This run uses the IHP SG13G2 PDK with a modified .lib file. The gates' delay, capacitance and power values were changed, so the results differ from those of the original IHP SG13G2. The other PDK files (.lef, .gds, wire RC) are unchanged.

[config.mk]
export PLATFORM = ihp-sg13g2
export DESIGN_NAME = table_moore_fsm
export DESIGN_NICKNAME = d
export VERILOG_FILES = /design/src/rtl/table_moore_fsm_pkg.sv /design/src/rtl/table_moore_fsm_pri_enc.sv /design/src/rtl/table_moore_fsm.sv
export SDC_FILE = /design/constraint.sdc
export NUM_CORES = 1
export LEC_CHECK = 0
export ABC_AREA = 0
export BUFFER_PORTS_ARGS = -buffer_cell sg13g2_buf_2
export CAP_MARGIN = 20
export CORE_MARGIN = 35
export CORE_UTILIZATION = 52
export CTS_BUF_LIST = sg13g2_buf_8
export DETAILED_ROUTE_END_ITERATION = 8
export LIB_FILES = /design/modified/sg13g2_stdcell_typ_1p20V_25C.lib
export PLACE_DENSITY = 0.72
export SLEW_MARGIN = 15
export SYNTH_ARGS = -nofsm -noshare
export SYNTH_HDL_FRONTEND = slang
export SYNTH_SLANG_ARGS = --single-unit
export TNS_END_PERCENT = 5
[constraint.sdc]
create_clock -name clk -period 4.39 [get_ports clk]
set_input_delay 1.0975 -clock clk [delete_from_list [all_inputs] [get_ports clk]]
set_output_delay 1.0975 -clock clk [all_outputs]
set_load 0.05 [all_outputs]
[src/rtl/table_moore_fsm_pkg.sv]
// Shared constants and helpers for the table-driven Moore FSM.
// Holds the default sizing, the recovery state and a width helper.
package fsm_pkg;

  localparam int NS_DEFAULT = 4;
  localparam int NQ_DEFAULT = 4;
  localparam int WW_DEFAULT = 4;
  localparam int DW_DEFAULT = 4;

  // State entered whenever the current or resolved next state is out of range.
  localparam int RECOVER_STATE = 0;

  // Bits needed to index n items, never less than one.
  function automatic int clog2(input int n);
    int r;
    r = 0;
    for (int i = 0; i < 32; i++) begin
      if ((1 << r) < n) r++;
    end
    return (r < 1) ? 1 : r;
  endfunction

endpackage

[src/rtl/table_moore_fsm_pri_enc.sv]
// Lowest-set-bit priority encoder: bit 0 of the request vector wins.
// The valid flag is low when no request bit is set.
module pri_enc
  import fsm_pkg::*;
#(
  parameter int NQ = NQ_DEFAULT,
  parameter int QW = clog2(NQ)
) (
  input  logic [NQ-1:0] q,
  output logic [QW-1:0] idx,
  output logic          valid
);

  always_comb begin
    // NOTE: every output gets a default first so no path leaves it unassigned (no latch).
    idx   = '0;
    valid = 1'b0;
    // Scan from the top down so the lowest set bit is the last one written.
    for (int i = NQ - 1; i >= 0; i--) begin
      if (q[i]) begin
        idx   = QW'(i);
        valid = 1'b1;
      end
    end
  end

endmodule

[src/rtl/table_moore_fsm.sv]
// Programmable Moore FSM: next-state, output and minimum-dwell tables held in
// flip-flops, with a saturating dwell counter that gates transitions.
module table_moore_fsm
  import fsm_pkg::*;
#(
  parameter  int NS = NS_DEFAULT,
  parameter  int NQ = NQ_DEFAULT,
  parameter  int WW = WW_DEFAULT,
  parameter  int DW = DW_DEFAULT,
  localparam int SW = clog2(NS),
  localparam int QW = clog2(NQ)
) (
  input  logic          clk,
  input  logic          reset,
  input  logic [NQ-1:0] q,
  input  logic          cfg_nxt_we,
  input  logic          cfg_out_we,
  input  logic [SW-1:0] cfg_state,
  input  logic [QW-1:0] cfg_qidx,
  input  logic [SW-1:0] cfg_next,
  input  logic [WW-1:0] cfg_w,
  input  logic [DW-1:0] cfg_dwell,
  output logic [WW-1:0] w,
  output logic [SW-1:0] state_o,
  output logic          state_chg,
  output logic          dwell_busy
);

  logic [SW-1:0] nxt_tbl   [NS][NQ];
  logic [WW-1:0] out_tbl   [NS];
  logic [DW-1:0] dwell_tbl [NS];

  logic [SW-1:0] state;
  logic [DW-1:0] cnt;

  logic          state_ok;
  logic [SW-1:0] row;
  logic [QW-1:0] req_idx;
  logic          req_valid;
  logic [SW-1:0] raw_next;
  logic [SW-1:0] nxt_state;
  logic          busy;
  logic          nxt_wr_ok;
  logic          out_wr_ok;

  pri_enc #(
    .NQ (NQ),
    .QW (QW)
  ) u_pri_enc (
    .q     (q),
    .idx   (req_idx),
    .valid (req_valid)
  );

  // Out-of-range states read row 0 so table lookups never index past the arrays.
  assign state_ok  = int'(state) < NS;
  assign row       = state_ok ? state : SW'(RECOVER_STATE);
  assign busy      = state_ok && (cnt < dwell_tbl[row]);
  assign raw_next  = nxt_tbl[row][req_idx];

  assign nxt_wr_ok = cfg_nxt_we && (int'(cfg_state) < NS) && (int'(cfg_qidx) < NQ);
  assign out_wr_ok = cfg_out_we && (int'(cfg_state) < NS);

  always_comb begin
    nxt_state = state;
    if (!state_ok) begin
      nxt_state = SW'(RECOVER_STATE);
    end else if (req_valid && !busy) begin
      nxt_state = (int'(raw_next) < NS) ? raw_next : SW'(RECOVER_STATE);
    end
  end

  // Transition, dwell counter and table writes share one clocked process so a
  // synchronous reset overrides all of them together.
  always_ff @(posedge clk) begin
    if (reset) begin
      state     <= '0;
      cnt       <= '0;
      state_chg <= 1'b0;
      // NOTE: the tables are reset explicitly because power-up contents must be
      // self-loops with zero outputs; this also keeps them out of RAM inference.
      for (int s = 0; s < NS; s++) begin
        for (int i = 0; i < NQ; i++) begin
          nxt_tbl[s][i] <= SW'(s);
        end
        out_tbl[s]   <= '0;
        dwell_tbl[s] <= '0;
      end
    end else begin
      if (nxt_state != state) begin
        state     <= nxt_state;
        cnt       <= '0;
        state_chg <= 1'b1;
      end else begin
        state_chg <= 1'b0;
        if (cnt != '1) cnt <= cnt + 1'b1;
      end

      // Lookups above used the pre-write tables, so a write to the current row
      // only affects decisions from the next cycle on.
      if (nxt_wr_ok) nxt_tbl[cfg_state][cfg_qidx] <= cfg_next;
      if (out_wr_ok) begin
        out_tbl[cfg_state]   <= cfg_w;
        dwell_tbl[cfg_state] <= cfg_dwell;
      end
    end
  end

  assign w          = state_ok ? out_tbl[row] : '0;
  assign state_o    = state;
  assign dwell_busy = busy;

endmodule
[ihp-sg13g2_excerpts/config.mk]
# Some lines of ihp-sg13g2/config.mk
# The design's config.mk overrides what is set with ?=.
export DONT_USE_CELLS += \
sg13g2_lgcp_1 \
sg13g2_sighold \
sg13g2_slgcp_1 \
sg13g2_dfrbp_2
export IO_PLACER_V ?= Metal2
export IO_PLACER_H ?= Metal3
export MIN_ROUTING_LAYER    ?= Metal2
export MAX_ROUTING_LAYER    ?= Metal5
[ihp-sg13g2_excerpts/tech.lef]
# Some lines of ihp-sg13g2/lef/sg13g2_tech.lef
LAYER Metal2
  TYPE ROUTING ;
  DIRECTION VERTICAL ;
  PITCH 0.48 ;
  WIDTH 0.20 ;
END Metal2
LAYER Metal3
  TYPE ROUTING ;
  DIRECTION HORIZONTAL ;
  PITCH 0.42 ;
  WIDTH 0.20 ;
END Metal3
LAYER Metal4
  TYPE ROUTING ;
  DIRECTION VERTICAL ;
  PITCH 0.48 ;
  WIDTH 0.20 ;
END Metal4
LAYER Metal5
  TYPE ROUTING ;
  DIRECTION HORIZONTAL ;
  PITCH 0.42 ;
  WIDTH 0.20 ;
END Metal5
# Some lines of ihp-sg13g2/lef/sg13g2_stdcell.lef
SITE CoreSite
  CLASS CORE ;
  SIZE 0.48 BY 3.78 ;
END CoreSite
[ihp-sg13g2_excerpts/setRC.tcl]
# Some lines of ihp-sg13g2/setRC.tcl
# kohm/um and pF/um, for estimates until the routed wires are extracted.
set_layer_rc -layer Metal2 -resistance 2.53519E-03 -capacitance 1.69121E-04
set_layer_rc -layer Metal3 -resistance 1.54329E-03 -capacitance 1.82832E-04
set_layer_rc -layer Metal4 -resistance 6.31424E-04 -capacitance 1.66454E-04
set_layer_rc -layer Metal5 -resistance 6.84051E-04 -capacitance 8.57431E-05
set_wire_rc -signal -resistance 2.07259E-03 -capacitance 1.73072E-04
set_wire_rc -clock -resistance 2.48603E-03 -capacitance 1.44812E-04
[ihp-sg13g2_excerpts/modified/cells.lib]
/* modified .lib (not the original values) */
/* An excerpt, not the whole library; the values are the modified ones that the flow read. Cells:
   for some kinds of gate, the type with the most instances after synthesis of run 1. It also covers
   part of the worst setup path after synthesis of run 1. Some of that path's arcs have their delay
   table, with only the index points near the path's slews and loads. Where several tables fit an
   arc's edges, the slowest sets its delay; tables that set no delay on this path are left out. The
   other tables are samples, cut to their first index points. Other cells, attributes and tables are
   omitted. */
/* /design/modified/sg13g2_stdcell_typ_1p20V_25C.lib (modified) */
library (sg13g2_stdcell_typ_1p20V_25C) {
  delay_model : table_lookup;
  capacitive_load_unit (1,pf);
  leakage_power_unit : "1pW";
  time_unit : "1ns";
  voltage_unit : "1V";
  input_threshold_pct_fall : 50;
  input_threshold_pct_rise : 50;
  nom_voltage : 1.2;
  output_threshold_pct_fall : 50;
  output_threshold_pct_rise : 50;
  slew_lower_threshold_pct_fall : 20;
  slew_lower_threshold_pct_rise : 20;
  slew_upper_threshold_pct_fall : 80;
  slew_upper_threshold_pct_rise : 80;
  power_lut_template (POWER_7x7ds1) {
    variable_1 : input_transition_time;
    variable_2 : total_output_net_capacitance;
  }
  lu_table_template (TIMING_DELAY_7x7ds1) {
    variable_1 : input_net_transition;
    variable_2 : total_output_net_capacitance;
  }
  power_lut_template (passive_POWER_7x1ds1) {
    variable_1 : input_transition_time;
  }
  cell (sg13g2_a21oi_1) {
    area : 9.072;
    cell_leakage_power : 62.9624;
    pin (Y) {
      direction : "output";
      function : "!((A1*A2)+B1)";
    }
    pin (A1) {
      direction : "input";
      capacitance : 0.00244128;
    }
    pin (A2) {
      direction : "input";
      capacitance : 0.00247009;
    }
    pin (B1) {
      direction : "input";
      capacitance : 0.00233141;
    }
  }
  cell (sg13g2_a21oi_2) {
    area : 14.5152;
    pin (Y) {
      direction : "output";
      function : "!((A1*A2)+B1)";
      timing () {
        related_pin : "A2";
        timing_sense : negative_unate;
        timing_type : combinational;
        cell_rise (TIMING_DELAY_7x7ds1) {
          index_1 ("0.0186, 0.0966, 0.174, 0.3294");
          index_2 ("0.001, 0.0468, 0.078");
          values ( \
            "0.0453859, 0.165293, 0.245687", \
            "0.0699083, 0.194782, 0.275289", \
            "0.0841362, 0.219555, 0.300885", \
            "0.102388, 0.263315, 0.349761" \
          );
        }
      }
    }
    pin (A1) {
      direction : "input";
      capacitance : 0.00470856;
    }
    pin (A2) {
      direction : "input";
      capacitance : 0.00492503;
    }
    pin (B1) {
      direction : "input";
      capacitance : 0.00456849;
    }
  }
  cell (sg13g2_and2_1) {
    area : 9.072;
    cell_leakage_power : 115.592;
    pin (X) {
      direction : "output";
      function : "(A*B)";
      timing () {
        related_pin : "A";
        timing_sense : positive_unate;
        timing_type : combinational;
        cell_rise (TIMING_DELAY_7x7ds1) {
          index_1 ("0.0186, 0.0966");
          index_2 ("0.001, 0.0234, 0.039");
          values ( \
            "0.0742532, 0.151292, 0.200239", \
            "0.110306, 0.188434, 0.237297" \
          );
        }
      }
    }
    pin (A) {
      direction : "input";
      capacitance : 0.00239001;
    }
    pin (B) {
      direction : "input";
      capacitance : 0.00238395;
    }
  }
  cell (sg13g2_buf_1) {
    area : 7.2576;
    cell_leakage_power : 131.277;
    pin (X) {
      direction : "output";
      function : "A";
    }
    pin (A) {
      direction : "input";
      capacitance : 0.00199178;
    }
  }
  cell (sg13g2_buf_8) {
    area : 23.5872;
    pin (X) {
      direction : "output";
      function : "A";
      timing () {
        related_pin : "A";
        timing_sense : positive_unate;
        timing_type : combinational;
        cell_rise (TIMING_DELAY_7x7ds1) {
          index_1 ("0.0186, 0.0966");
          index_2 ("0.001, 0.1872");
          values ( \
            "0.0474898, 0.109404", \
            "0.0796267, 0.142541" \
          );
        }
      }
    }
    pin (A) {
      direction : "input";
      capacitance : 0.00753789;
    }
  }
  cell (sg13g2_dfrbpq_1) {
    area : 48.9888;
    cell_leakage_power : 321.625;
    pin (Q) {
      direction : "output";
      function : "IQ";
      timing () {
        related_pin : "CLK";
        timing_sense : non_unate;
        timing_type : rising_edge;
        cell_rise (TIMING_DELAY_7x7ds1) {
          index_1 ("0.0186, 0.0966, 0.174");
          index_2 ("0.001, 0.0234");
          values ( \
            "0.204769, 0.290238", \
            "0.253987, 0.34021", \
            "0.287613, 0.373677" \
          );
        }
      }
    }
    pin (CLK) {
      direction : "input";
      capacitance : 0.0025758;
      internal_power () {
        rise_power (passive_POWER_7x1ds1) {
          index_1 ("0.0186, 0.0966, 0.174");
          values ( \
            "0.00817463, 0.00788877, 0.00790831" \
          );
        }
      }
    }
    pin (D) {
      direction : "input";
      capacitance : 0.00132025;
    }
    pin (RESET_B) {
      direction : "input";
      capacitance : 0.00473059;
    }
    ff (IQ,IQN) {
      clear : "RESET_B'";
      clocked_on : "CLK";
      next_state : "D";
    }
  }
  cell (sg13g2_inv_1) {
    area : 5.4432;
    cell_leakage_power : 51.6626;
    pin (Y) {
      direction : "output";
      function : "!(A)";
      timing () {
        related_pin : "A";
        timing_sense : negative_unate;
        timing_type : combinational;
        cell_rise (TIMING_DELAY_7x7ds1) {
          index_1 ("0.0186, 0.0966, 0.174");
          index_2 ("0.001, 0.0234, 0.039");
          values ( \
            "0.0273511, 0.112913, 0.170422", \
            "0.0529784, 0.169414, 0.229215", \
            "0.0657809, 0.21417, 0.280945" \
          );
        }
      }
    }
    pin (A) {
      direction : "input";
      capacitance : 0.00226529;
    }
  }
  cell (sg13g2_mux2_1) {
    area : 18.144;
    cell_leakage_power : 275.9;
    pin (X) {
      direction : "output";
      function : "(!S*A0)+(S*A1)";
      timing () {
        related_pin : "S";
        timing_sense : negative_unate;
        timing_type : combinational;
        when : "(A0 * !A1)";
        cell_rise (TIMING_DELAY_7x7ds1) {
          index_1 ("0.0186, 0.0966");
          index_2 ("0.001, 0.0234");
          values ( \
            "0.146764, 0.234701", \
            "0.189056, 0.277125" \
          );
        }
      }
      internal_power () {
        related_pin : "S";
        rise_power (POWER_7x7ds1) {
          index_1 ("0.0186, 0.0966, 0.174");
          index_2 ("0.001, 0.0234, 0.039");
          values ( \
            "0.0056276, 0.00586357, 0.00588062", \
            "0.00557097, 0.00579497, 0.00583118", \
            "0.00555162, 0.00573173, 0.00576992" \
          );
        }
      }
    }
    pin (A0) {
      direction : "input";
      capacitance : 0.00255811;
    }
    pin (A1) {
      direction : "input";
      capacitance : 0.00265384;
    }
    pin (S) {
      direction : "input";
      capacitance : 0.00464629;
    }
  }
  cell (sg13g2_mux4_1) {
    area : 38.1024;
    pin (X) {
      direction : "output";
      function : "(A0*(!S0*!S1))+(A1*(S0*!S1))+(A2*(!S0*S1))+(A3*(S0*S1))";
      timing () {
        related_pin : "S0";
        timing_sense : negative_unate;
        timing_type : combinational;
        when : "(A2 * !A3 * S1)";
        cell_fall (TIMING_DELAY_7x7ds1) {
          index_1 ("0.0186, 0.0966");
          index_2 ("0.001, 0.0234");
          values ( \
            "0.24744, 0.350239", \
            "0.297724, 0.400343" \
          );
        }
      }
    }
    pin (A0) {
      direction : "input";
      capacitance : 0.00255981;
    }
    pin (A1) {
      direction : "input";
      capacitance : 0.00253896;
    }
    pin (A2) {
      direction : "input";
      capacitance : 0.00255857;
    }
    pin (A3) {
      direction : "input";
      capacitance : 0.00261539;
    }
    pin (S0) {
      direction : "input";
      capacitance : 0.00758888;
    }
    pin (S1) {
      direction : "input";
      capacitance : 0.00461661;
    }
  }
  cell (sg13g2_nand2_1) {
    area : 7.2576;
    cell_leakage_power : 64.9965;
    pin (Y) {
      direction : "output";
      function : "!(A*B)";
      internal_power () {
        related_pin : "B";
        rise_power (POWER_7x7ds1) {
          index_1 ("0.0186, 0.0966");
          index_2 ("0.001, 0.0234");
          values ( \
            "0.000959075, 0.00103162", \
            "0.00088407, 0.000964685" \
          );
        }
      }
    }
    pin (A) {
      direction : "input";
      capacitance : 0.00256848;
    }
    pin (B) {
      direction : "input";
      capacitance : 0.00265053;
    }
  }
  cell (sg13g2_nand4_1) {
    area : 10.8864;
    pin (Y) {
      direction : "output";
      function : "!(A*B*C*D)";
      timing () {
        related_pin : "A";
        timing_sense : negative_unate;
        timing_type : combinational;
        cell_fall (TIMING_DELAY_7x7ds1) {
          index_1 ("0.0186, 0.0966");
          index_2 ("0.001, 0.0234, 0.039");
          values ( \
            "0.0617136, 0.255107, 0.387412", \
            "0.0899465, 0.291061, 0.423862" \
          );
        }
      }
    }
    pin (A) {
      direction : "input";
      capacitance : 0.00255522;
    }
    pin (B) {
      direction : "input";
      capacitance : 0.0026792;
    }
    pin (C) {
      direction : "input";
      capacitance : 0.00269587;
    }
    pin (D) {
      direction : "input";
      capacitance : 0.00266941;
    }
  }
  cell (sg13g2_nor2b_1) {
    area : 9.072;
    cell_leakage_power : 84.6677;
    pin (Y) {
      direction : "output";
      function : "!(A+!B_N)";
    }
    pin (A) {
      direction : "input";
      capacitance : 0.00213414;
    }
    pin (B_N) {
      direction : "input";
      capacitance : 0.00165413;
    }
  }
  cell (sg13g2_nor2b_2) {
    area : 12.7008;
    pin (Y) {
      direction : "output";
      function : "!(A+!B_N)";
      timing () {
        related_pin : "B_N";
        timing_sense : positive_unate;
        timing_type : combinational;
        cell_rise (TIMING_DELAY_7x7ds1) {
          index_1 ("0.0186, 0.0966");
          index_2 ("0.001, 0.0468");
          values ( \
            "0.101339, 0.276037", \
            "0.150393, 0.325244" \
          );
        }
      }
    }
    pin (A) {
      direction : "input";
      capacitance : 0.0041403;
    }
    pin (B_N) {
      direction : "input";
      capacitance : 0.00195674;
    }
  }
  cell (sg13g2_o21ai_1) {
    area : 9.072;
    cell_leakage_power : 92.4472;
    pin (Y) {
      direction : "output";
      function : "!((A1+A2)*B1)";
      timing () {
        related_pin : "A1";
        timing_sense : negative_unate;
        timing_type : combinational;
        cell_rise (TIMING_DELAY_7x7ds1) {
          index_1 ("0.0186, 0.0966");
          index_2 ("0.001, 0.0234");
          values ( \
            "0.0554784, 0.18561", \
            "0.0791391, 0.212507" \
          );
        }
      }
    }
    pin (A1) {
      direction : "input";
      capacitance : 0.00242752;
    }
    pin (A2) {
      direction : "input";
      capacitance : 0.00240523;
    }
    pin (B1) {
      direction : "input";
      capacitance : 0.00231093;
    }
  }
  cell (sg13g2_or4_1) {
    area : 14.5152;
    cell_leakage_power : 131.556;
    pin (X) {
      direction : "output";
      function : "(A+B+C+D)";
      timing () {
        related_pin : "A";
        timing_sense : positive_unate;
        timing_type : combinational;
        cell_rise (TIMING_DELAY_7x7ds1) {
          index_1 ("0.0186, 0.0966, 0.174");
          index_2 ("0.001, 0.0234, 0.039");
          values ( \
            "0.0547155, 0.111125, 0.146915", \
            "0.0896103, 0.145896, 0.181698", \
            "0.113723, 0.171009, 0.20668" \
          );
        }
      }
    }
    pin (A) {
      direction : "input";
      capacitance : 0.00258785;
    }
    pin (B) {
      direction : "input";
      capacitance : 0.00249715;
    }
    pin (C) {
      direction : "input";
      capacitance : 0.00246439;
    }
    pin (D) {
      direction : "input";
      capacitance : 0.00238229;
    }
  }
  cell (sg13g2_tiehi) {
    area : 7.2576;
    cell_leakage_power : 63.292;
    pin (L_HI) {
      direction : "output";
      function : "1";
    }
  }
}
The following results are with the modified .lib, not the original.
Use of the excerpt's cells after synthesis of run 1.
Instances and area: dfrbpq_1 (count 73, total area 3576.2 µm²); nand2_1 (count 45, total area 326.6 µm²); a21oi_1 (count 32, total area 290.3 µm²); mux2_1 (count 31, total area 562.5 µm²); nor2b_1 (count 28, total area 254.0 µm²); o21ai_1 (count 25, total area 226.8 µm²); buf_1 (count 23, total area 166.9 µm²); mux4_1 (count 15, total area 571.5 µm²); inv_1 (count 14, total area 76.2 µm²); and2_1 (count 9, total area 81.6 µm²); nand4_1 (count 4, total area 43.5 µm²); buf_8 (count 2, total area 47.2 µm²); a21oi_2 (count 2, total area 29.0 µm²); or4_1 (count 2, total area 29.0 µm²); nor2b_2 (count 1, total area 12.7 µm²); tiehi (count 1, total area 7.3 µm²); types not in the excerpt (14) (count 87, total area 876.2 µm²); total (count 394, total area 7177.7 µm²).

Cell delays on the worst setup path before layout of run 1. No wires, ideal clock.

Path kind: input to register. Input arrival: 1.0975 ns.

Arcs: nand2b_1 (arc A_N to Y, edge in and out fall to fall, slew at the input 0.0000 ns, load 0.0048 pF, arc delay 0.0772 ns); a21oi_2 (arc A2 to Y, edge in and out fall to rise, slew at the input 0.0464 ns, load 0.0077 pF, arc delay 0.0718 ns); buf_8 (arc A to X, edge in and out rise to rise, slew at the input 0.0531 ns, load 0.0455 pF, arc delay 0.0766 ns); mux4_1 (arc S0 to X, edge in and out rise to fall, slew at the input 0.0317 ns, load 0.0070 pF, arc delay 0.2836 ns); mux2_1 (arc S to X, edge in and out fall to rise, slew at the input 0.0646 ns, load 0.0026 pF, arc delay 0.1779 ns); nand4_1 (arc A to Y, edge in and out rise to fall, slew at the input 0.0396 ns, load 0.0048 pF, arc delay 0.1029 ns); a21oi_2 (arc A2 to Y, edge in and out fall to rise, slew at the input 0.1011 ns, load 0.0127 pF, arc delay 0.1028 ns); nor2b_2 (arc B_N to Y, edge in and out rise to rise, slew at the input 0.0746 ns, load 0.0013 pF, arc delay 0.1378 ns).

Arrival time: 2.1280 ns. Data required time: 4.2277 ns. Slack: 2.0996 ns.

The following results are with the modified .lib, not the original.
==> results.md, run 1 <==
- After filler insertion, the fill cell instance count of the layout stands at 702.
- Setup repair after global routing left no endpoint under its margin.
- In the routed design, unresolved DRC markers number 0.
- The worst setup path is captured at an output pin.
- The sequential cells in the finished layout cover a total of 0.00358 mm2.
- Buffers added to address setup during post-CTS repair amount to 0.
- In this run the standard cell core region covers 0.0133 mm2.
- The number of well-tap cells placed is 0.
- After the first detailed-routing iteration, the DRC count stood at 111.
- At the end of routability-driven placement, the weighted congestion stood at 0.501.
- At the later pin of the worst-skew pair, clock insertion delay measures 0.18 ns.
- For this design the static power due to leakage is 361 nW.
- The number of slew-limit violations in the final report is 0.
- The peak per-stage delay on the critical path is 0.38 ns.
- The summed negative setup slack over all endpoints is 0 ns.
- The synthesized-area fraction occupied by ao, oa, aoi and oai cells is 8.06%.
- After synthesis the netlist holds a flip-flop and latch count of 73.
- The global routing usage summed across all routing layers is 4.82%.
- The via count of the first global-routing pass was 3034.
- The logic depth of the worst setup path including buffers is 9.
- Subtracting the final worst setup slack from the clock period gives 2.81 ns.
- Between clock sinks in the finished design, the worst skew comes to 0.00322 ns.
- The port buffer count is 29.
- Along the worst hold path, the cell count comes to 2.
- The TritonCTS sink count is 73.
- Total power for the finished layout comes to 0.00114 W.
- The source of the worst hold timing path is dwell_tbl[3][1]$_DFFE_PP_.
- The max-fanout violation count came to 1.
- The flow ran to the end, but the final reports show violations.
- The worst path uses 64.0% of the clock period.
- Dividing the detail-routed wire length by the instance count gives 24.8 um.
- The startpoint-to-endpoint class of the critical path is reg2out.
- The detailed-routing iteration count for the pre-antenna-repair pass is 4.
- The critical path goes through buf_1 -> mux4_1 -> nand2b_1 -> o21ai_1 -> nor2_1 -> nor2_1 -> nor2_1 -> a21oi_1 -> buf_2.
- The sum of buffers and inverters on the critical path is 2.
- The clock tree buffer depth is 2.
- At the worst endpoint, the required time is 3.29 ns.
- The part of the Yosys area used for sequential elements is 49.8%.
- The wire length of the first global-routing pass is 19600 um.
- The setup slack of the most critical reg-to-reg path is 2.41 ns.
- Derived from the worst setup path, the maximum achievable clock frequency is 0.356 GHz.
- The initial standard-cell utilization of the core is 54.0%.
- The number of warnings issued by yosys is 1.
- Among all stages on the critical path, the largest delay is contributed by mux4_1.
- Setup violations remaining at the end of the flow were counted as 0.
- The via total after detailed routing is 2939.
- The CTS tree is built.
- The mux cell area share after synthesis is 16.4%.
- During I/O placement, the number of pins put on the boundary was 30.
- The number of placement rows is 30.
- Global routing finished with a remaining overflow of 0.
- The actual transition at the worst max-transition pin is 0.450 ns.
- The number of antenna diodes in the final layout is 0.
- The floorplan die area is 0.0352 mm2.
- The core occupancy in the finished layout is 61.9%.
- On the critical path the largest part of the delay comes from buffers and inverters.
- The startpoint kind of the worst setup timing path is a flip-flop.
- In this run, post-CTS hold repair placed 0 buffers.
- The total standard cell area after synthesis is 0.00718 mm2.
- After Yosys synthesis, and, or, nand and nor cells account for 19.8% of the synthesized area.
- The count of cell types in the netlist is 30.
- The most numerous cell on the critical path is nor2_1.
- The total area of multi-input combinational cells is 0.00317 mm2.
- The worst ir drop on vdd is 1.87 mV.
- The initial antenna violation count is 0.
- Dividing the detail-routed via count by the number of cells gives 5.76.
- The worst hold path class is reg2reg.
- After clock tree synthesis, the clock-pin slew on the worst setup and hold paths is 0.02 ns.
- The estimated wirelength of the detail-placed design is 9780 um.
- The layout cell share with drive strength beyond 1 is 10.8%.
- In this run the remaining antenna-violating nets after routing total 0.
- In this run, post-CTS repair resized a total of 0 instances.
- The total wire length is 12600 um.
- The power per unit of standard cell area is 139 mW/mm2.
- The headroom to the max-slew limit is 82.0%.
- By area, the combinational part of the netlist is dominated by simple AND/OR/NAND/NOR gates.
- The worst register-to-register path ends at state_chg$_SDFF_PP0_.
- The signed area change from the synthesized netlist to the final layout is 14.6%.
- The die is 187 um wide.
- The level count of the clock H-tree is 4.
- The checks that failed: max-fanout violations.
- The post-synthesis share of cell area spent on xor and xnor gates is 0%.
- The data arrival at the endpoint of the critical path is 1.71 ns.
- The library cells used most frequently in the layout, excluding fill and tap cells, are dfrbpq_1 (73), tiehi (73), nand2_1 (45), a21oi_1 (32), mux2_1 (31).
- A synthesized cell averages 18.2 um2.
- The hold violation count in the final report is 0.
- After technology mapping, the gate count stands at 394.
- The largest net degree at the start of global routing is 17.
- The biggest fanout along the worst timing path is 7.
- The number of clock buffers added by TritonCTS is 17.
- The length in cells of the worst reg-to-reg path is 8.
- The tool flagged a number of max-cap violations equal to 0.
- The final layout contains 527 nets.
- The tree is rooted in a buf_8.
- The die is 187 um tall.
- The path with the worst hold slack has its endpoint at dwell_tbl[3][1]$_DFFE_PP_.
where the power goes:
| group | switching (W) | internal [W] |
|---|---|---|
| sequential | 0.0000123 | 0.000675 |
| clock | 0.000167 | 0.000167 |
| combinational | 0.0000741 | 0.0000442 |
stage by stage:
step / std cells / cell area [um2] / hold slack [ns] / worst slack, ns
6_report: 510 / 8220 / 0.357 / 1.58
4_1_cts: 510 / 8220 / 0.358 / 1.56
5_1_grt: 510 / 8220 / 0.379 / 1.46
3_3_place_gp: 486 / 7790 / 0.342 / 1.80
2_1_floorplan: 466 / 7700 / 0.328 / 2.10
3_5_place_dp: 486 / 7790 / 0.350 / 1.76
area by class of cell:
type,count,share of cell area [%]
clock buffer,17,4.88
clock inverter,7,0.463
inverter,17,1.19
multi-input combinational,274,38.6
sequential,73,43.5
tie,73,6.44
timing repair buffer,49,4.96
sequential cells by signal, indices dropped and copies added, names as in the netlist, named ones only:
signal,flops
state_chg,1
state_o,2
out_tbl,16
nxt_tbl,32
cnt,4
dwell_tbl,16
Yosys cell counts, drive strengths merged:
library cell	instances	area, um2
mux4	15	572
nor2b	29	267
and2	9	81.6
inv	17	98.0
nand4	4	43.5
a21oi	34	319
o21ai	25	227
nand3	9	81.6
or2	1	9.07
a22oi	3	32.5
mux2	33	602
nor4	2	32.7
nand2b	22	200
nor2	18	131
buf	29	323
nand2	45	327
tiehi	1	7.26
nand3b	2	25.4
nor3	20	181
or4	2	29.0
and3	1	12.7
dfrbpq	73	3580
layer usage:
metal / GRT usage (%) / up-vias / wire length [um]
Metal1: - / 1577 / -
Metal4: 0 / 7 / 243
Metal5: 0 / - / 45
Metal3: 8.12 / 57 / 5710
Metal2: 11.5 / 1298 / 6640
worst register-to-register path, stage delays in order, from the launching register on:
cell and delay [ns]:
dfrbpq_1 0.37, buf_1 0.28, mux4_1 0.38, nor2b_1 0.14, nor2b_1 0.07, o21ai_1 0.05, nand3_1 0.22, a21oi_2 0.14
nor2b_2 0.16
worst max path at each step:
stage                      endpoint
2_1_floorplan  state_chg$_SDFF_PP0_
3_3_place_gp   state_chg$_SDFF_PP0_
3_5_place_dp             dwell_busy
4_1_cts                  dwell_busy
5_1_grt                  dwell_busy
6_report                 dwell_busy
kinds of logic after synthesis:
group | Yosys count
buffers and inverters | 46
multiplexers | 48
AO/OA/AOI/OAI | 62
flip-flops | 73
other | 1
AND/OR/NAND/NOR | 164
Note: power is estimated with default switching activity, not from simulation.
==> inputs of run 2 (changes only) <==
--- a/config.mk
+++ b/config.mk
@@ -13,7 +13,7 @@
 export CTS_BUF_LIST = sg13g2_buf_8
 export DETAILED_ROUTE_END_ITERATION = 8
 export LIB_FILES = /design/modified/sg13g2_stdcell_typ_1p20V_25C.lib
-export PLACE_DENSITY = 0.72
+export PLACE_DENSITY = 0.75
 export SLEW_MARGIN = 15
 export SYNTH_ARGS = -nofsm -noshare
 export SYNTH_HDL_FRONTEND = slang
==> constraint.sdc (replaced) <==
create_clock -name clk -period 2.2 [get_ports clk]
set_input_delay 0.55 -clock clk [delete_from_list [all_inputs] [get_ports clk]]
set_output_delay 0.55 -clock clk [all_outputs]
set_load 0.05 [all_outputs]
The following results are with the modified .lib, not the original.
==> results.md, run 2 (synthesis gave the netlist of run 1 again) <==
- The worst hold path class is reg2reg.
- Setup repair after global routing left no endpoint under its margin.
- The flip-flop count of the largest register after layout was 32 (unchanged).
- The clock tree buffer depth came to 2 (unchanged).
- The floorplan die area came to 0.0352 mm2 (unchanged).
- The Metal4 track demand over resource is 0% (unchanged).
- The tree is rooted in a buf_8.
- The number of ports placed on the die boundary is 30 (unchanged).
- The final antenna diode count is 0 (unchanged).
- The max-fanout violation count was 1 (unchanged).
- The number of maximum-capacitance violations is 0 (unchanged).
- The worst path uses 90.0% of the clock period.
- The number of well-tap cells placed is 0 (unchanged).
- The port buffer count is 29 (unchanged).
- The core occupancy in the finished layout was 62.2% (+0.27 points).
- The proportion of power drawn by flip-flops and latches is 60.3% (about the same).
- The area of all placed cells without fillers is 0.00826 mm2 (+0.44%).
- The number of remaining DRC errors is 0 (unchanged).
- The biggest fanout along the worst timing path was 8 (+1).
- The switching power total came to 0.000511 W (+100%).
- The TritonCTS sink count is 73 (unchanged).
- The CTS tree is built.
- The net count reported at finish came to 531 (+0.76%).
- The maximum clock rate is 0.505 GHz.
- The worst ir drop on vdd was 3.36 mV (+79%).
- The fraction of power consumed by combinational cells came to 10.3% (about the same).
- The via total after detailed routing is 2912 (-0.92%).
- The sum of overflow across all layers after global routing is 0 (unchanged).
- The worst setup margin is 0.220 ns (-1.36 ns).
- The standby leakage power is 358 nW (-0.76%).
- The layout cell share with drive strength beyond 1 was 11.1% (+0.31 points).
- The core region area came to 0.0133 mm2 (unchanged).
- The checks that failed: max-fanout violations.
- The largest net degree at the start of global routing was 17 (unchanged).
- The vertical extent of the die is 187 um (unchanged).
- The data arrival at the endpoint of the critical path is 1.43 ns (-0.28 ns).
- The clock transition at the registers of the reported paths was 0.02 ns (about the same).
- The global routing usage summed across all routing layers came to 4.75% (-0.073 points).
- The clock latency at the later pin of the worst-skew pair is 0.18 ns (about the same).
- The summed negative setup slack over all endpoints came to 0 ns (unchanged).
- The initial antenna violation count came to 0 (unchanged).
- The startpoint kind of the worst setup timing path is a flip-flop.
- The average wire per cell in the routed design is 24.0 um (-3.0%).
- The commonest non-fill, non-tap cell in the layout is tiehi.
- The placed cell area is 0.00781 mm2 (+0.37%).
- The Metal2 track utilization from global routing is 11.7% (+0.18 points).
- The area growth from synthesis to layout is 15.1%.
- The detailed-routing iteration count for the pre-antenna-repair pass is 4 (unchanged).
- The global routing Metal3 resource utilization is 7.71% (-0.40 points).
- The source of the worst hold timing path is nxt_tbl[2][6]$_SDFFCE_PN0P_.
- The data required time of the critical path is 1.65 ns (-1.64 ns).
- The worst setup path is captured at an output pin.
- The iteration-0 DRC count of the detailed router is 167 (+50%).
- The setup clock skew after layout is 0.00543 ns (+0.00221 ns).
- The wire length of the first global-routing pass is 19600 um (-0.30%).
- The power per unit of standard cell area came to 276 mW/mm2 (+99%).
- The detail-routed via count per cell is 5.67 (-1.7%).
- The setup slack of the most critical reg-to-reg path was 0.35 ns (-2.06 ns).
- The most used routing layer is Metal2.
- The portion of total power attributed to the clock network was 29.4% (about the same).
- The number of setup violations in the final report is 0 (unchanged).
- The initial standard-cell utilization of the core is 54.0% (unchanged).
- The worst path in the final design needs a cycle of 1.98 ns, including I/O delays and setup.
- The remaining antenna violation count after routing is 0 (unchanged).
- The via count of the first global-routing pass is 3021 (-0.43%).
- The number of buffers inserted during clock tree synthesis was 17 (unchanged).
- The final weighted congestion in routability-driven placement is 0.502 (+0.28%).
- In the layout the commonest cells are tiehi (73), dfrbpq_1 (71), nand2_1 (45), a21oi_1 (32), mux2_1 (31).
- The actual transition at the worst max-transition pin came to 0.414 ns (-0.0365 ns).
- The number of placement rows came to 30 (unchanged).
- The estimated wirelength of the detail-placed design is 9450 um (-3.4%).
- The fill cell instance count of the final layout is 711 (+1.3%).
- The worst-case setup slack after placement is 0.141 ns (-1.62 ns).
- nxt_tbl holds more flip-flops than any other register.
- The level count of the clock H-tree is 4 (unchanged).
- The net switching share of the total power is 22.4% (+0.15 points).
- The number of slew-limit violations in the final report is 0 (unchanged).
- The headroom to the max-slew limit is 83.5% (+1.5 points).
- The die span in x came to 187 um (unchanged).
- The startpoint-to-endpoint class of the critical path is reg2out.
- The total wire length came to 12300 um (-2.3%).
- The flow ran to the end, but the final reports show violations.
- The hold violation count in the final report was 0 (unchanged).
- The largest registers in the layout are nxt_tbl x32, dwell_tbl x16, out_tbl x16.
- The internal portion of total power was 0.00177 W (+100%).
==> run 2: routing by layer <==
layer   up-vias  wire (um)  part of all wire [%]
Metal4        0        100                  0.81
Metal5        -          0                     0
Metal2     1293       6760                    55
Metal3       30       5490                    44
Metal1     1589          -                     -
==> run 2: power by group through the flow <==
stage | registers, W | logic [W] | clock network (W)
after global placement | 0.00138 | 0.000227 | 0
after detailed placement | 0.00138 | 0.000233 | 0
after floorplan | 0.00138 | 0.000183 | 0
after CTS | 0.00137 | 0.000234 | 0.000685
after global routing | 0.00138 | 0.000261 | 0.000729
final | 0.00137 | 0.000234 | 0.000671
==> run 2: what timing repair did <==
action	4_1_cts	5_1_grt
gates resized for setup	0	3
setup endpoints to repair	0	1
setup buffers	0	0
hold buffers	0	0
==> run 2: path summary, 6_finish.rpt <==
path	endpoint	cells past startpoint
worst max-delay path	dwell_busy	8
worst min-delay path	nxt_tbl[2][6]$_SDFFCE_PN0P_	2
worst max register to register	cnt[2]$_SDFFE_PP0P_	8
worst min register to register	nxt_tbl[2][6]$_SDFFCE_PN0P_	2
==> run 2: metrics by stage <==
step / instances / hold WS [ns] / power (W)
2_1_floorplan: 466 / 0.328 / 0.00156
6_report: 514 / 0.354 / 0.00228
3_5_place_dp: 490 / 0.347 / 0.00162
3_3_place_gp: 490 / 0.342 / 0.00161
5_1_grt: 514 / 0.365 / 0.00237
4_1_cts: 514 / 0.353 / 0.00229
==> run 2: final cells by class <==
type                       count  area [um2]  share of cell area [%]
tie                           73         530                    6.41
clock buffer                  17         401                    4.85
sequential                    73        3580                    43.3
inverter                      17         102                    1.23
timing repair buffer          53         437                    5.29
clock inverter                 7        38.1                   0.461
multi-input combinational    274        3170                    38.4
==> run 2: critical path, cell delays in order, from the launching register on <==
cell and delay (ns):
dfrbpq_2 0.34, mux4_1 0.38, nand2b_1 0.06, o21ai_1 0.06
nor2_1 0.09, nor2_1 0.06, nor2_1 0.09, a21oi_1 0.04
buf_2 0.12
==> inputs of run 3 (changes only) <==
--- a/config.mk
+++ b/config.mk
@@ -6,14 +6,13 @@
 export NUM_CORES = 1
 export LEC_CHECK = 0
 export ABC_AREA = 0
+export ABC_CLOCK_PERIOD_IN_PS = 2200
 export BUFFER_PORTS_ARGS = -buffer_cell sg13g2_buf_2
 export CAP_MARGIN = 20
-export CORE_MARGIN = 35
-export CORE_UTILIZATION = 52
+export CORE_UTILIZATION = 25
 export CTS_BUF_LIST = sg13g2_buf_8
 export DETAILED_ROUTE_END_ITERATION = 8
 export LIB_FILES = /design/modified/sg13g2_stdcell_typ_1p20V_25C.lib
-export PLACE_DENSITY = 0.75
 export SLEW_MARGIN = 15
 export SYNTH_ARGS = -nofsm -noshare
 export SYNTH_HDL_FRONTEND = slang
The following results are with the modified .lib, not the original.
==> results.md, run 3 (synthesis gave the netlist of run 1 again) <==
- The largest registers in the layout are nxt_tbl x32, dwell_tbl x16, out_tbl x16.
- The post-CTS setup buffer count is 0 (unchanged).
- The final antenna diode count was 0 (unchanged).
- The quantity of hold-fixing buffers added after cts came to 0 (unchanged).
- The final weighted congestion in routability-driven placement was 0.461 (-8.2%).
- The estimated wirelength of the detail-placed design was 9500 um (+0.54%).
- The source of the worst hold timing path is out_tbl[3][0]$_DFFE_PP_.
- The setup clock skew after layout is 0.00509 ns (-0.000342 ns).
- The vertical extent of the die was 204 um (+9.0%).
- The clock root buffer is buf_8.
- The number of buffers inserted during clock tree synthesis is 17 (unchanged).
- The flow ran to the end, but the final reports show violations.
- The detailed-routing iteration count for the pre-antenna-repair pass was 4 (unchanged).
- The number of cells upsized or downsized after cts is 0 (unchanged).
- The initial standard-cell utilization of the core is 25.5% (-29 points).
- The biggest fanout along the worst timing path is 8 (unchanged).
- The floorplan die area was 0.0418 mm2 (+19%).
- Setup repair after global routing left no endpoint under its margin.
- The clock transition at the registers of the reported paths was 0.02 ns (about the same).
- The core region area is 0.0281 mm2 (+110%).
- The depth of the worst hold-timing path is 2 (unchanged).
- The final standard cell count with taps included and fillers excluded is 517 (+0.58%).
- The die span in x was 204 um (+9.0%).
- The number of setup violations in the final report is 0 (unchanged).
- The number of maximum-capacitance violations came to 0 (unchanged).
- The flip-flop count of the largest register after layout is 32 (unchanged).
- The fill cell instance count of the final layout is 1886 (+170%).
- The largest net degree at the start of global routing is 17 (unchanged).
- The average wire per cell in the routed design is 24.1 um (+0.31%).
- The clock latency at the later pin of the worst-skew pair is 0.18 ns (about the same).
- The iteration-0 DRC count of the detailed router is 121 (-28%).
- The maximum clock rate is 0.489 GHz (-3.1%).
- The headroom to the max-slew limit was 83.3% (-0.19 points).
- The sum of overflow across all layers after global routing was 0 (unchanged).
- The cell count after placement is 493 (+0.61%).
- The via count of the first global-routing pass is 3172 (+5.0%).
- The number of placement rows was 44 (+47%).
- The number of well-tap cells placed was 0 (unchanged).
- The standby leakage power came to 1360 nW (+280%).
- The hold violation count in the final report is 0 (unchanged).
- The power per unit of standard cell area is 275 mW/mm2 (-0.18%).
- The max-fanout violation count is 1 (unchanged).
- The worst ir drop on vdd was 3.51 mV (+4.4%).
- The level count of the clock H-tree is 4 (unchanged).
- The layout cell share with drive strength beyond 1 is 10.8% (-0.26 points).
- The total wire length is 12500 um (+0.89%).
- The endpoint type of the worst setup path is an output pin.
- The net count reported at finish was 534 (+0.56%).
- From synthesis to final layout, the design area changed by 15.4%.
- The setup slack of the most critical reg-to-reg path is 0.32 ns (-0.03 ns).
- The startpoint-to-endpoint class of the critical path is reg2out.
- The port buffer count is 29 (unchanged).
- Ranked by flip-flop count, first place goes to nxt_tbl.
- The via total after detailed routing is 2922 (+0.34%).
- The clock tree buffer depth came to 2 (unchanged).
- STA classifies the critical path startpoint as a flip-flop.
- The path with the worst hold slack has its endpoint at out_tbl[3][0]$_DFFE_PP_.
- The detail-routed via count per cell is 5.65 (-0.24%).
- The initial antenna violation count is 0 (unchanged).
- The library cells used most frequently in the layout, excluding fill and tap cells, are dfrbpq_1 (73), tiehi (73), nand2_1 (45), a21oi_1 (32), mux2_1 (31).
- The global routing usage summed across all routing layers was 4.25% (-0.49 points).
- The checks that failed: max-fanout violations.
- The TritonCTS sink count came to 73 (unchanged).
- The actual transition at the worst max-transition pin is 0.419 ns (+0.00488 ns).
- The number of remaining DRC errors is 0 (unchanged).
- The wire length of the first global-routing pass was 20000 um (+1.9%).
- The CTS tree is built.
- The final worst-path cycle share came to 92.9% (+2.9 points).
- The number of slew-limit violations in the final report came to 0 (unchanged).
- The worst register-to-register path ends at cnt[2]$_SDFFE_PP0P_.
- The number of ports placed on the die boundary is 30 (unchanged).
- The data arrival at the endpoint of the critical path is 1.49 ns (+0.06 ns).
- The path class of the tightest hold or removal check is reg2reg.
- The length in cells of the worst reg-to-reg path was 8 (unchanged).
- The minimum clock period was 2.04 ns (+0.0642 ns).
- The overall power of the completed layout came to 0.00228 W (about the same).
- The summed negative setup slack over all endpoints was 0 ns (unchanged).
- The data required time of the critical path is 1.65 ns (about the same).
- The remaining antenna violation count after routing is 0 (unchanged).
==> run 3: how the worst max path moves through the flow <==
stage | start | endpoint | depth (start not counted)
4_1_cts | flip-flop | dwell_busy | 9
3_3_place_gp | q[2] | state_chg$_SDFF_PP0_ | 8
3_5_place_dp | q[2] | state_chg$_SDFF_PP0_ | 8
6_report | flip-flop | dwell_busy | 9
5_1_grt | flip-flop | dwell_busy | 9
2_1_floorplan | q[2] | state_chg$_SDFF_PP0_ | 8
==> run 3: metrics by stage <==
stage               setup slack (ns)  hold WS [ns]  instance area, um2  utilization [%]
floorplan                      0.457         0.328                7700                -
global placement               0.177         0.341                7840             27.9
detailed placement             0.172         0.344                7840             27.9
CTS                           0.0890         0.354                8280             29.5
global route                 0.00319         0.371                8280             29.5
finish                         0.156         0.354                8280             29.5
==> run 3: report_power, final <==
group          total [W]  internal [W]  switching (W)
Sequential       0.00137       0.00135      0.0000240
Combinational   0.000239     0.0000893       0.000150
Clock           0.000672      0.000332       0.000338
Total            0.00228       0.00177       0.000512
==> run 3: layout make-up <==
type | count | area [um2] | share of cell area [%]
clock buffer | 17 | 401 | 4.84
clock inverter | 7 | 38.1 | 0.460
sequential | 73 | 3580 | 43.2
timing repair buffer | 56 | 466 | 5.63
multi-input combinational | 274 | 3170 | 38.3
inverter | 17 | 98.0 | 1.18
tie | 73 | 530 | 6.40
==> run 3: per-layer routing <==
layer   vias to the layer above  share of wire (%)  routed length, um  track usage [%]
Metal3                       36                 47               5810             7.13
Metal5                        -                  0                  0                0
Metal2                     1298                 52               6530             10.2
Metal1                     1588                  -                  -                -
Metal4                        0               0.92                115                0
==> run 3: worst max-delay path: stages (launching register included) <==
cell and delay (ns):
dfrbpq_1 0.34, buf_4 0.19, nor2b_1 0.15, a22oi_1 0.09, o21ai_1 0.14, nor2_1 0.08, nor2_1 0.08, nor2_1 0.05
a21oi_1 0.07, buf_2 0.13
